### src/rtl/pattern_tx_pkg.sv
// Shared types and constants for the pattern_tx_011 serial frame transmitter.
//   state_e    : transmitter FSM states
//   MARKER     : frame-start preamble, sent left to right (0,1,1)
//   MARKER_LEN : number of preamble bits
//   max3       : helper for sizing the shared bit counter
//   marker_bit : preamble bit for a given position within the preamble
package pattern_tx_pkg;

  typedef enum logic [1:0] {
    IDLE = 2'd0,
    MARK = 2'd1,
    DATA = 2'd2,
    GAP  = 2'd3
  } state_e;

  localparam logic [2:0]  MARKER     = 3'b011;
  localparam int unsigned MARKER_LEN = 3;

  function automatic int unsigned max3(input int unsigned a,
                                       input int unsigned b,
                                       input int unsigned c);
    int unsigned m;
    m = a;
    if (b > m) m = b;
    if (c > m) m = c;
    return m;
  endfunction

  // Position 0 is the first bit on the line, i.e. the MSB of MARKER.
  function automatic logic marker_bit(input logic [1:0] pos);
    logic b;
    case (pos)
      2'd0:    b = MARKER[2];
      2'd1:    b = MARKER[1];
      default: b = MARKER[0];
    endcase
    return b;
  endfunction

endpackage

### src/rtl/pattern_tx_011_piso_shreg.sv
// Parallel-in / serial-out shift register, MSB first.
// Ports:
//   clk   : rising-edge clock
//   nrst  : synchronous active-low reset, register returns to all-ones
//   load  : capture din (has priority over shift)
//   shift : move one place toward the MSB, filling the LSB with 1
//   din   : parallel load value
//   sout  : serial tap, always the current MSB
module piso_shreg #(
  parameter int unsigned W = 8
) (
  input  logic         clk,
  input  logic         nrst,
  input  logic         load,
  input  logic         shift,
  input  logic [W-1:0] din,
  output logic         sout
);

  logic [W-1:0] q;

  // Shift fills with ones so an exhausted register reads as an idle line.
  always_ff @(posedge clk) begin
    if (!nrst) begin
      q <= '1;
    end else if (load) begin
      q <= din;
    end else if (shift) begin
      q <= (q << 1) | W'(1);
    end
  end

  assign sout = q[W-1];

endmodule

### src/rtl/pattern_tx_011.sv
// Serial frame transmitter feeding the downstream "011" sequence detector.
// A word accepted over load_valid/load_ready is sent MSB first on x, one bit
// per clock, optionally preceded by a 0,1,1 preamble, and followed by GAP_CYC
// idle cycles. The line idles at 1.
// Build option: define PATTERN_TX_MARKER_EN to prefix every frame with the
// preamble; when undefined the frame carries the payload only.
// Ports:
//   clk        : rising-edge clock
//   nrst       : synchronous active-low reset
//   load_valid : load_data is presented
//   load_ready : word can be accepted (high only in IDLE)
//   load_data  : payload word, captured on handshake
//   x          : serial line, 1 when idle
//   x_valid    : x carries a preamble or payload bit
//   frame_done : one-cycle pulse with the last payload bit
module pattern_tx_011
  import pattern_tx_pkg::*;
#(
  parameter int unsigned DATA_W  = 8,
  parameter int unsigned GAP_CYC = 2
) (
  input  logic              clk,
  input  logic              nrst,
  input  logic              load_valid,
  output logic              load_ready,
  input  logic [DATA_W-1:0] load_data,
  output logic              x,
  output logic              x_valid,
  output logic              frame_done
);

  localparam int unsigned CNT_MAX = max3(DATA_W, GAP_CYC, MARKER_LEN);
  localparam int unsigned CNT_W   = $clog2(CNT_MAX);

  localparam logic [CNT_W-1:0] DATA_LAST = CNT_W'(DATA_W - 1);
  localparam logic [CNT_W-1:0] GAP_LAST  = CNT_W'(GAP_CYC - 1);
`ifdef PATTERN_TX_MARKER_EN
  localparam logic [CNT_W-1:0] MARK_LAST = CNT_W'(MARKER_LEN - 1);
  localparam state_e           FIRST_ST  = MARK;
`else
  localparam state_e           FIRST_ST  = DATA;
`endif

  state_e            state, state_nx;
  logic [CNT_W-1:0]  cnt, cnt_nx;

  logic              x_d;
  logic              x_valid_d;
  logic              frame_done_d;
  logic              load_ready_d;

  logic              sh_load_c;
  logic              sh_shift_c;
  logic [DATA_W-1:0] sh_din_c;
  logic              sh_out;

  piso_shreg #(
    .W (DATA_W)
  ) u_shreg (
    .clk   (clk),
    .nrst  (nrst),
    .load  (sh_load_c),
    .shift (sh_shift_c),
    .din   (sh_din_c),
    .sout  (sh_out)
  );

  // State and bit-counter register.
  always_ff @(posedge clk) begin
    if (!nrst) begin
      state <= IDLE;
      cnt   <= '0;
    end else begin
      state <= state_nx;
      cnt   <= cnt_nx;
    end
  end

  // Next state and bit counter; the counter restarts on every state entry.
  always_comb begin
    state_nx = state;
    cnt_nx   = cnt + CNT_W'(1);
    case (state)
      IDLE: begin
        cnt_nx = '0;
        if (load_valid) begin
          state_nx = FIRST_ST;
        end
      end
`ifdef PATTERN_TX_MARKER_EN
      MARK: begin
        if (cnt == MARK_LAST) begin
          state_nx = DATA;
          cnt_nx   = '0;
        end
      end
`endif
      DATA: begin
        if (cnt == DATA_LAST) begin
          state_nx = GAP;
          cnt_nx   = '0;
        end
      end
      GAP: begin
        if (cnt == GAP_LAST) begin
          state_nx = IDLE;
          cnt_nx   = '0;
        end
      end
      default: begin
        state_nx = IDLE;
        cnt_nx   = '0;
      end
    endcase
  end

  // Output values for the coming cycle, derived from where the FSM is going,
  // so every output can be registered without adding a cycle of latency.
  always_comb begin
    x_d          = 1'b1;
    x_valid_d    = 1'b0;
    frame_done_d = 1'b0;
    load_ready_d = 1'b0;
    sh_load_c    = (state == IDLE) && load_valid;
    sh_shift_c   = 1'b0;
`ifdef PATTERN_TX_MARKER_EN
    sh_din_c     = load_data;
`else
    // The MSB goes straight to the line at capture, so store the word
    // already advanced by one place.
    sh_din_c     = (load_data << 1) | DATA_W'(1);
`endif
    case (state_nx)
      IDLE: begin
        load_ready_d = 1'b1;
      end
`ifdef PATTERN_TX_MARKER_EN
      MARK: begin
        x_d       = marker_bit(2'(cnt_nx));
        x_valid_d = 1'b1;
      end
`endif
      DATA: begin
        x_valid_d    = 1'b1;
        frame_done_d = (cnt_nx == DATA_LAST);
        if (state == IDLE) begin
          x_d = load_data[DATA_W-1];
        end else begin
          x_d        = sh_out;
          sh_shift_c = 1'b1;
        end
      end
      default: begin
        x_d = 1'b1;
      end
    endcase
  end

  // Output register.
  always_ff @(posedge clk) begin
    if (!nrst) begin
      x          <= 1'b1;
      x_valid    <= 1'b0;
      frame_done <= 1'b0;
      load_ready <= 1'b1;
    end else begin
      x          <= x_d;
      x_valid    <= x_valid_d;
      frame_done <= frame_done_d;
      load_ready <= load_ready_d;
    end
  end

endmodule
### config.mk
export PLATFORM = asap7
export DESIGN_NAME = pattern_tx_011
export DESIGN_NICKNAME = d
export VERILOG_FILES = /design/src/rtl/pattern_tx_pkg.sv /design/src/rtl/pattern_tx_011_piso_shreg.sv /design/src/rtl/pattern_tx_011.sv
export SDC_FILE = /design/constraint.sdc
export NUM_CORES = 1
export LEC_CHECK = 0
export ABC_AREA = 1
export BUFFER_PORTS_ARGS = -buffer_cell BUFx4_ASAP7_75t_R
export CAP_MARGIN = 25
export CELL_PAD_IN_SITES_DETAIL_PLACEMENT = 1
export CELL_PAD_IN_SITES_GLOBAL_PLACEMENT = 2
export CORE_MARGIN = 2
export CORE_UTILIZATION = 38
export CORNER = BC
export DETAILED_ROUTE_END_ITERATION = 6
export MAX_ROUTING_LAYER = M5
export PLACE_DENSITY = 0.9
export SETUP_SLACK_MARGIN = 50.0
export SYNTH_ARGS = -nofsm -noshare
export SYNTH_HDL_FRONTEND = slang
export SYNTH_SLANG_ARGS = --single-unit
### constraint.sdc
# times in ps, capacitances in fF
create_clock -name clk -period 240 [get_ports clk]
set_input_delay 24 -clock clk [delete_from_list [all_inputs] [get_ports clk]]
set_output_delay 24 -clock clk [all_outputs]
set_load 2 [all_outputs]
# Yosys cells after proc, flatten, opt, wreduce, memory -nomap -nowiden
# Index checks and enable logic that the tools add are counted.
# op_classes
n_addsub,1
n_mul,0
div_mod_pow,0
magnitude_cmp,0
eq_ne,6
n_shift,0
n_mux,14
bitwise,0
reduce_logical,5
# ops
op,count
$mux 8,2
$eq 2x2->1 const B,3
$eq 3x3->1 const B,2
$mux 2,3
$mux 3,2
$pmux 2 s3,1
$pmux 3 s2,1
$mux 1,5
$logic_not 2->1,2
$add 3x1->3 const B,1
$eq 3x1->1 const B,1
$reduce_and 2->1,1
$reduce_bool 2->1,1
$logic_and 1x1->1,1
# totals
regBits,16
latch_bits,0
ramBits,0
mem_bits_ro,0
in_bits,11
output_inout_bits,4
word_cells,33
memories,0

# Longest topological paths before layout
# Gate-level depths: netlist of the first run.
# logic_depth
ltp_word,7
depth_mapped,7
depth_no_buf,6

# Cells and area by module
# Synthesis of the first run repeated with hierarchy kept, for this count alone.
# unflattened
hier_cells,114
area_unflattened_um2,14.216
# by_module_without_submodules
mod,instances,cells_each,area_per_inst_um2,seq_area_each_um2
piso_shreg,1,60,7.596,2.333
pattern_tx_011,1,54,6.619,2.624

# Worst setup path before layout of the first run
# No wires, ideal clock.
# synth_path
kind,reg2reg
startpoint,register state[0]
endpoint,register frame_done
setup_ps,15.4
arrival_ps,143.2
required_ps,224.6
slack_ps,81.5
path_stages_with_launch,6
path_buffers,0
period_less_slack_ps,158.5
cell_sequence,DFFHQNx1 -> INVx1 -> AOI21x1 -> INVx1 -> OAI21x1 -> AND3x1
# synth_via
elab_chain_len,4
word_cells_on_any_way,11
classes_between,eq/ne (4); mux (5); reduce/logical (2)
# synth_rtl
item,line,text
"start, declared",pattern_tx_011.sv:44,"state_e state, state_nx;"
"start signal, assigned",pattern_tx_011.sv:74,state <= state_nx;
"$eq 2x2->1, or another cell as far along",pattern_tx_011.sv:83,case (state)
$pmux 2 s3,pattern_tx_011.sv:83,
$eq 2x2->1,pattern_tx_011.sv:133,case (state_nx)
$reduce_and 2->1 (no source line),n/a,
"end signal, assigned",pattern_tx_011.sv:169,frame_done <= frame_done_d;
"end, declared",pattern_tx_011.sv:29,output logic frame_done
# Several ways; a longest one is shown, not always the timed one.
# A chain may end at the register's enable or synchronous reset.

# Final worst setup path of the first run
# layout_path
startpoint,register state[1]
endpoint,register x
# layout_via
elab_chain_len,4
word_cells_on_any_way,10
classes_between,eq/ne (3); mux (5); reduce/logical (2)
# layout_rtl
item,line,text
"$eq 2x2->1, or another cell as far along",pattern_tx_011.sv:83,
$pmux 2 s3,pattern_tx_011.sv:83,
$eq 2x2->1,pattern_tx_011.sv:133,
$reduce_and 2->1 (no source line),n/a,
"end signal, assigned",pattern_tx_011.sv:162,x <= 1'b1;
"end signal, assigned",pattern_tx_011.sv:167,x <= x_d;
"end, declared",pattern_tx_011.sv:27,"output logic x,"
# Several ways; a longest one is shown, not always the timed one.

==> impl_metrics.tcl, run 1 <==
set metrics [dict create \
    wirelength_um 200 \
    cp_max_fo 11 \
    layout_setup_ws_ps 60.64 \
    worstHoldPathType "in -> reg" \
    die_x_um 9.629 \
    ys_ff_latch 16 \
    register_area_um2 4.666 \
    cts_resized 0 \
    synth_comb_area_leader "simple AND/OR/NAND/NOR gates" \
    antenna_cells 0 \
    multi_input_area_um2 6.386 \
    core_um2 30.03 \
    first_global_vias 785 \
    via_count 734 \
    syn_area_per_cell_um2 0.1242 \
    drtIter0Drc 16 \
    arrival_ps 205 \
    layout_worst_path_cycle_share_pct 74.73 \
    syn-num-nets 108 \
    syn_inst 97 \
    drt-wirelength-per-cell_um 1.299 \
    path_buf_inv 0 \
    fillers 226 \
    final_common_cell "NAND2x1" \
    ir_drop_mv 5.519 \
    yosysSeqAreaShare_pct 38.74 \
    area_growth_syn_to_layout_pct 23.61 \
    num_io_pins 15 \
    worst_pin_slew_ps 72.02 \
    cpMaxStageDelayCell "DFFHQNx1" \
    cts_buffers 3 \
    p_per_area_nw_per_um2 16400 \
    yosysUniqueCellTypes 16 \
    setup_viol 0 \
    drc_errors 0 \
    die_h_um 9.629 \
    final_cell_mix "20 x NAND2x1, 18 x INVx1, 16 x DFFHQNx1, 14 x BUFx4, 12 x AOI21x1" \
    synth-compound-area-share_pct 21.31 \
    fin_skew_ps 2.163 \
    die-area_um2 92.72 \
    max_slew_margin_pct 77.49 \
    syn_area_um2 12.04 \
    cap_violations 0 \
    track_usage_pct 3.833 \
    htree_levels 1 \
    dr.pass1.iters 2 \
    post-route-min-period_ps 179.4 \
    hpwl_um 171.5 \
    status "complete, no violations" \
    timing.fmax_mhz 5575 \
    place.gp.congestion 0.5252 \
    via_per_inst 4.766 \
    fin_tns_setup_ps 0 \
    yosysWarnings 1 \
    grt_max_degree 12 \
    rsz0062_at_grt "no" \
    final_layout_size_suffix_gt1_share_pct 28.07 \
    crit_required_ps 266 \
    port_buffers 14 \
    postCtsHoldBufs 0 \
    path_clk_slew_ps 22 \
    fin_nets 126 \
    overflow 0 \
    synth_xor_area_share_pct 1.332 \
    rows 20 \
    cts-root-buf "BUFx2" \
    initial_utilization_pct 40.10 \
    cts.sinks 16 \
    cp_top_family "simple AND/OR/NAND/NOR gates" \
    p_leak_nw 8.428 \
    endpoint_kind "flip-flop" \
    cp-start-kind "flip-flop" \
    path_cells "NAND2x2 -> NOR2x2 -> AOI21x1 -> NOR2x2 -> NAND2x2" \
    worstSkewPairLatency_ps 33 \
    hold_violations 0 \
    critPathKind "reg -> reg" \
    clockBufferDepth 2 \
    synth_fa_ha_area_share_pct 0 \
    cts_tree "done" \
    post-cts-setup-buffer-count 0 \
    synth-simple-area-share_pct 30.39 \
    drv_slew 0 \
    grt_pass1_wl_um 343 \
    place_ws_ps 54.65 \
    slowest_delay_ps 57 \
    ant_nets 0 \
]
[registers in the layout, summed over array words and instances, names as in the netlist]
| register | count |
|---|---|
| cnt | 3 |
| load_ready | 1 |
| u_shreg.q | 7 |
| x | 1 |
| state | 2 |
| frame_done | 1 |
| x_valid | 1 |
[final timing paths]
check | from | endpoint | slack, ps | depth (start not counted)
max reg2reg | state[1] | x | 61 | 5
min reg2reg | u_shreg.q[7] | x | 48 | 3
max | state[1] | x | 61 | 5
min | load_data[0] | u_shreg.q[1] | 7 | 3
[final cells by class]
class                   count  area share (%)
inverters                  20           6.072
repair buffers             14           9.598
well taps                  40           7.835
multi-input cells          60           42.90
clock buffers               4           2.253
flip-flops and latches     16           31.34
[metal layers]
layer  routed length, um  global-route usage (%)  share of wire (%)
M6                     0                       -                  0
M3                    83                   4.890                 42
M4                    23                   1.967                 12
M7                     0                       -                  0
M2                    85                   6.350                 43
M5                     7                   1.404                3.5
[cell families (layout without fill, tap and decap cells)]
family          count (synthesis)  in the layout
buf+inv                        21             38
xor+xnor                        1              1
simple gates                   37             37
flops                          16             16
compound gates                 22             22
[per-stage QoR]
step	power, W	hold slack [ps]	instances	util, %	cell area (um^2)
floorplan	0.0001739	26.26	97	-	12.04
global placement	0.0001873	44.30	150	48.45	14.55
detailed placement	0.0001880	44.51	150	48.45	14.55
CTS	0.0002461	6.838	154	49.56	14.89
global route	0.0002524	6.454	154	49.56	14.89
finish	0.0002442	7.042	154	49.56	14.89
[cell usage after synthesis (all sizes together)]
master	n	area (um^2)
AND3	2	0.1750
BUF	1	0.08748
AND2	3	0.2624
OA21	2	0.2041
AOI21	12	1.400
NAND3	1	0.1604
NAND2	23	2.187
DFFHQN	16	4.666
XOR2	1	0.1604
INV	20	0.9040
OAI21	7	0.8165
NOR2	8	0.8748
AOI22	1	0.1458
[power breakdown]
group          internal (W)  switching, W  total [W]
Combinational     0.0000258     0.0000371  0.0000629
Clock             0.0000270     0.0000339  0.0000609
Sequential         0.000113    0.00000776   0.000120
[worst reg2reg max path, stage by stage, from the launching register on]
cell      delay, ps
DFFHQNx1         57
NAND2x2          19
NOR2x2           25
AOI21x1          44
NOR2x2           19
NAND2x2           9
No activity file was read; power rests on OpenSTA's default activity.
==> run 2: changes to the inputs <==
Settings changed: CORE_UTILIZATION 38 to 32, PLACE_DENSITY 0.9 to 0.82.
Clock period 240 ps to 160 ps, I/O delays scaled along.
==> run 2 against run 1 <==
Via count rose by 13%. Fmax rose by 19%. First-iteration DRC count fell by 81%. Final cell count rose by 13%. Register-to-register slack got worse by 51 ps. Clock skew rose by 0.24 ps. Sequential cell count did not move. Cell area rose by 14%. Sequential power rose by 50%. Setup slack got worse by 51 ps. Total power rose by 61%. Clock power rose by 48%. Critical path type unchanged. Critical endpoint is now u_shreg.q[4].
==> impl_metrics.tcl, run 2 (same netlist as run 1, synthesis figures left out) <==
set metrics [dict create \
    status "complete, no violations" \
    area_growth_syn_to_layout_pct 41.04 \
    drtIter0Drc 3 \
    die-area_um2 102.7 \
    final_common_cell "NAND2x1" \
    cts-root-buf "BUFx2" \
    critPathKind "reg -> reg" \
    hpwl_um 181.6 \
    setup_viol 0 \
    worstHoldPathType "in -> reg" \
    ant_nets 0 \
    place_ws_ps -1.199 \
    rows 22 \
    rsz0062_at_grt "yes" \
    die_h_um 10.13 \
    path_clk_slew_ps 22 \
    track_usage_pct 3.714 \
    utilization_pct 47.28 \
    drt-wirelength-per-cell_um 1.299 \
    antenna_cells 0 \
    dr.pass1.iters 2 \
    final_cell_mix "17 x NAND2x1, 15 x INVx1, 12 x AOI21x1, 12 x DFFHQNx1, 11 x BUFx3" \
    worstSkewPairLatency_ps 32 \
    core_um2 35.93 \
    final_layout_size_suffix_gt1_share_pct 44.62 \
    worst_pin_slew_ps 40.89 \
    clockBufferDepth 2 \
    grt_pass1_wl_um 364 \
    drc_errors 0 \
    first_global_vias 855 \
    layout_setup_ws_ps 9.500 \
    cts_buffers 3 \
    crit_required_ps 185 \
    initial_utilization_pct 33.52 \
    endpoint_kind "flip-flop" \
    hold_violations 0 \
    largest_reg_flops 7 \
    fin_skew_ps 2.401 \
    top_regs "u_shreg.q: 7 flops, cnt: 3 flops, state: 2 flops" \
    arrival_ps 176 \
    regMostFlops "u_shreg.q" \
    cp_max_fo 8 \
    die_x_um 10.13 \
    cap_violations 0 \
    dr_wl_m3_um 106 \
    wl_m4_um 14 \
    cts.sinks 16 \
    via_count 833 \
    timing.fmax_mhz 6645 \
    wirelength_um 226 \
    grt_max_degree 10 \
    overflow 0 \
    max_slew_margin_pct 87.22 \
    fin_tns_setup_ps 0 \
    layout_worst_path_cycle_share_pct 94.06 \
    cp-start-kind "flip-flop" \
    wl_m2_um 91 \
    place.gp.congestion 0.5135 \
    ir_drop_mv 5.643 \
    drv_slew 0 \
    htree_levels 1 \
    num_io_pins 15 \
    p_per_area_nw_per_um2 23160 \
    port_buffers 14 \
    post-route-min-period_ps 150.5 \
    p_leak_nw 10.74 \
    via_per_inst 4.787 \
    cts_tree "done" \
    fin_nets 142 \
]
## run 2: cell types whose count changed in the layout (fill, tap and decap cells not counted), sizes merged
cell  change
BUF      +16
## run 2: through the flow
stage               power [W]  hold slack, ps  cells  cell area (um^2)
finish              0.0003934           8.076    174             16.99
global route        0.0004069           6.608    174             16.99
CTS                 0.0003901           6.741    170             16.48
detailed placement  0.0002904           37.14    158             15.19
global placement    0.0002898           36.33    158             15.19
floorplan           0.0002616           18.25     97             12.10
## run 2: worst paths after layout
kind	start	endpoint	slack [ps]	cells past startpoint
worst max-delay path	state[0]	u_shreg.q[4]	9	7
worst min-delay path	nrst	u_shreg.q[1]	8	3
worst max register to register	state[0]	u_shreg.q[4]	9	7
worst min register to register	u_shreg.q[6]	u_shreg.q[7]	47	3
## run 2: per-layer routing
metal	share of wire [%]	track usage [%]	up-vias
M7	0	-	-
M5	5.8	1.451	0
M2	40	5.350	439
M3	47	5.525	21
M6	0	-	0
M1	-	-	361
M4	6.2	1.651	12
## run 2: what timing repair did
| item | 4_1_cts | 5_1_grt |
|---|---|---|
| gates resized for setup | 9 | 5 |
| cloned | 0 | 0 |
| pin swaps | 3 | 6 |
| setup buffers | 7 | 4 |
| setup endpoints to repair | 20 | 20 |
| endpoints found under the hold margin | 1 | 0 |
| hold buffers | 1 | 0 |
## run 2: critical path: stages (launching register included)
cell      delay, ps
DFFHQNx2         57
INVx2            13
AOI21x1          10
BUFx3            15
AOI21x1           9
BUFx6f           19
NAND2x1           9
NAND2x1          10
## run 2: area by class of cell
type / count / area [um^2]
repair buffers: 30 / 3.106
inverters: 20 / 0.9769
multi-input cells: 60 / 6.561
fillers: 242 / 18.94
well taps: 44 / 1.283
clock buffers: 4 / 0.3353
flip-flops and latches: 16 / 4.724
## run 2: where the power goes
part / internal, W / switching [W]
Sequential: 0.000170 / 0.0000101
Clock: 0.0000404 / 0.0000499
Combinational: 0.0000575 / 0.0000657
Total: 0.000268 / 0.000126
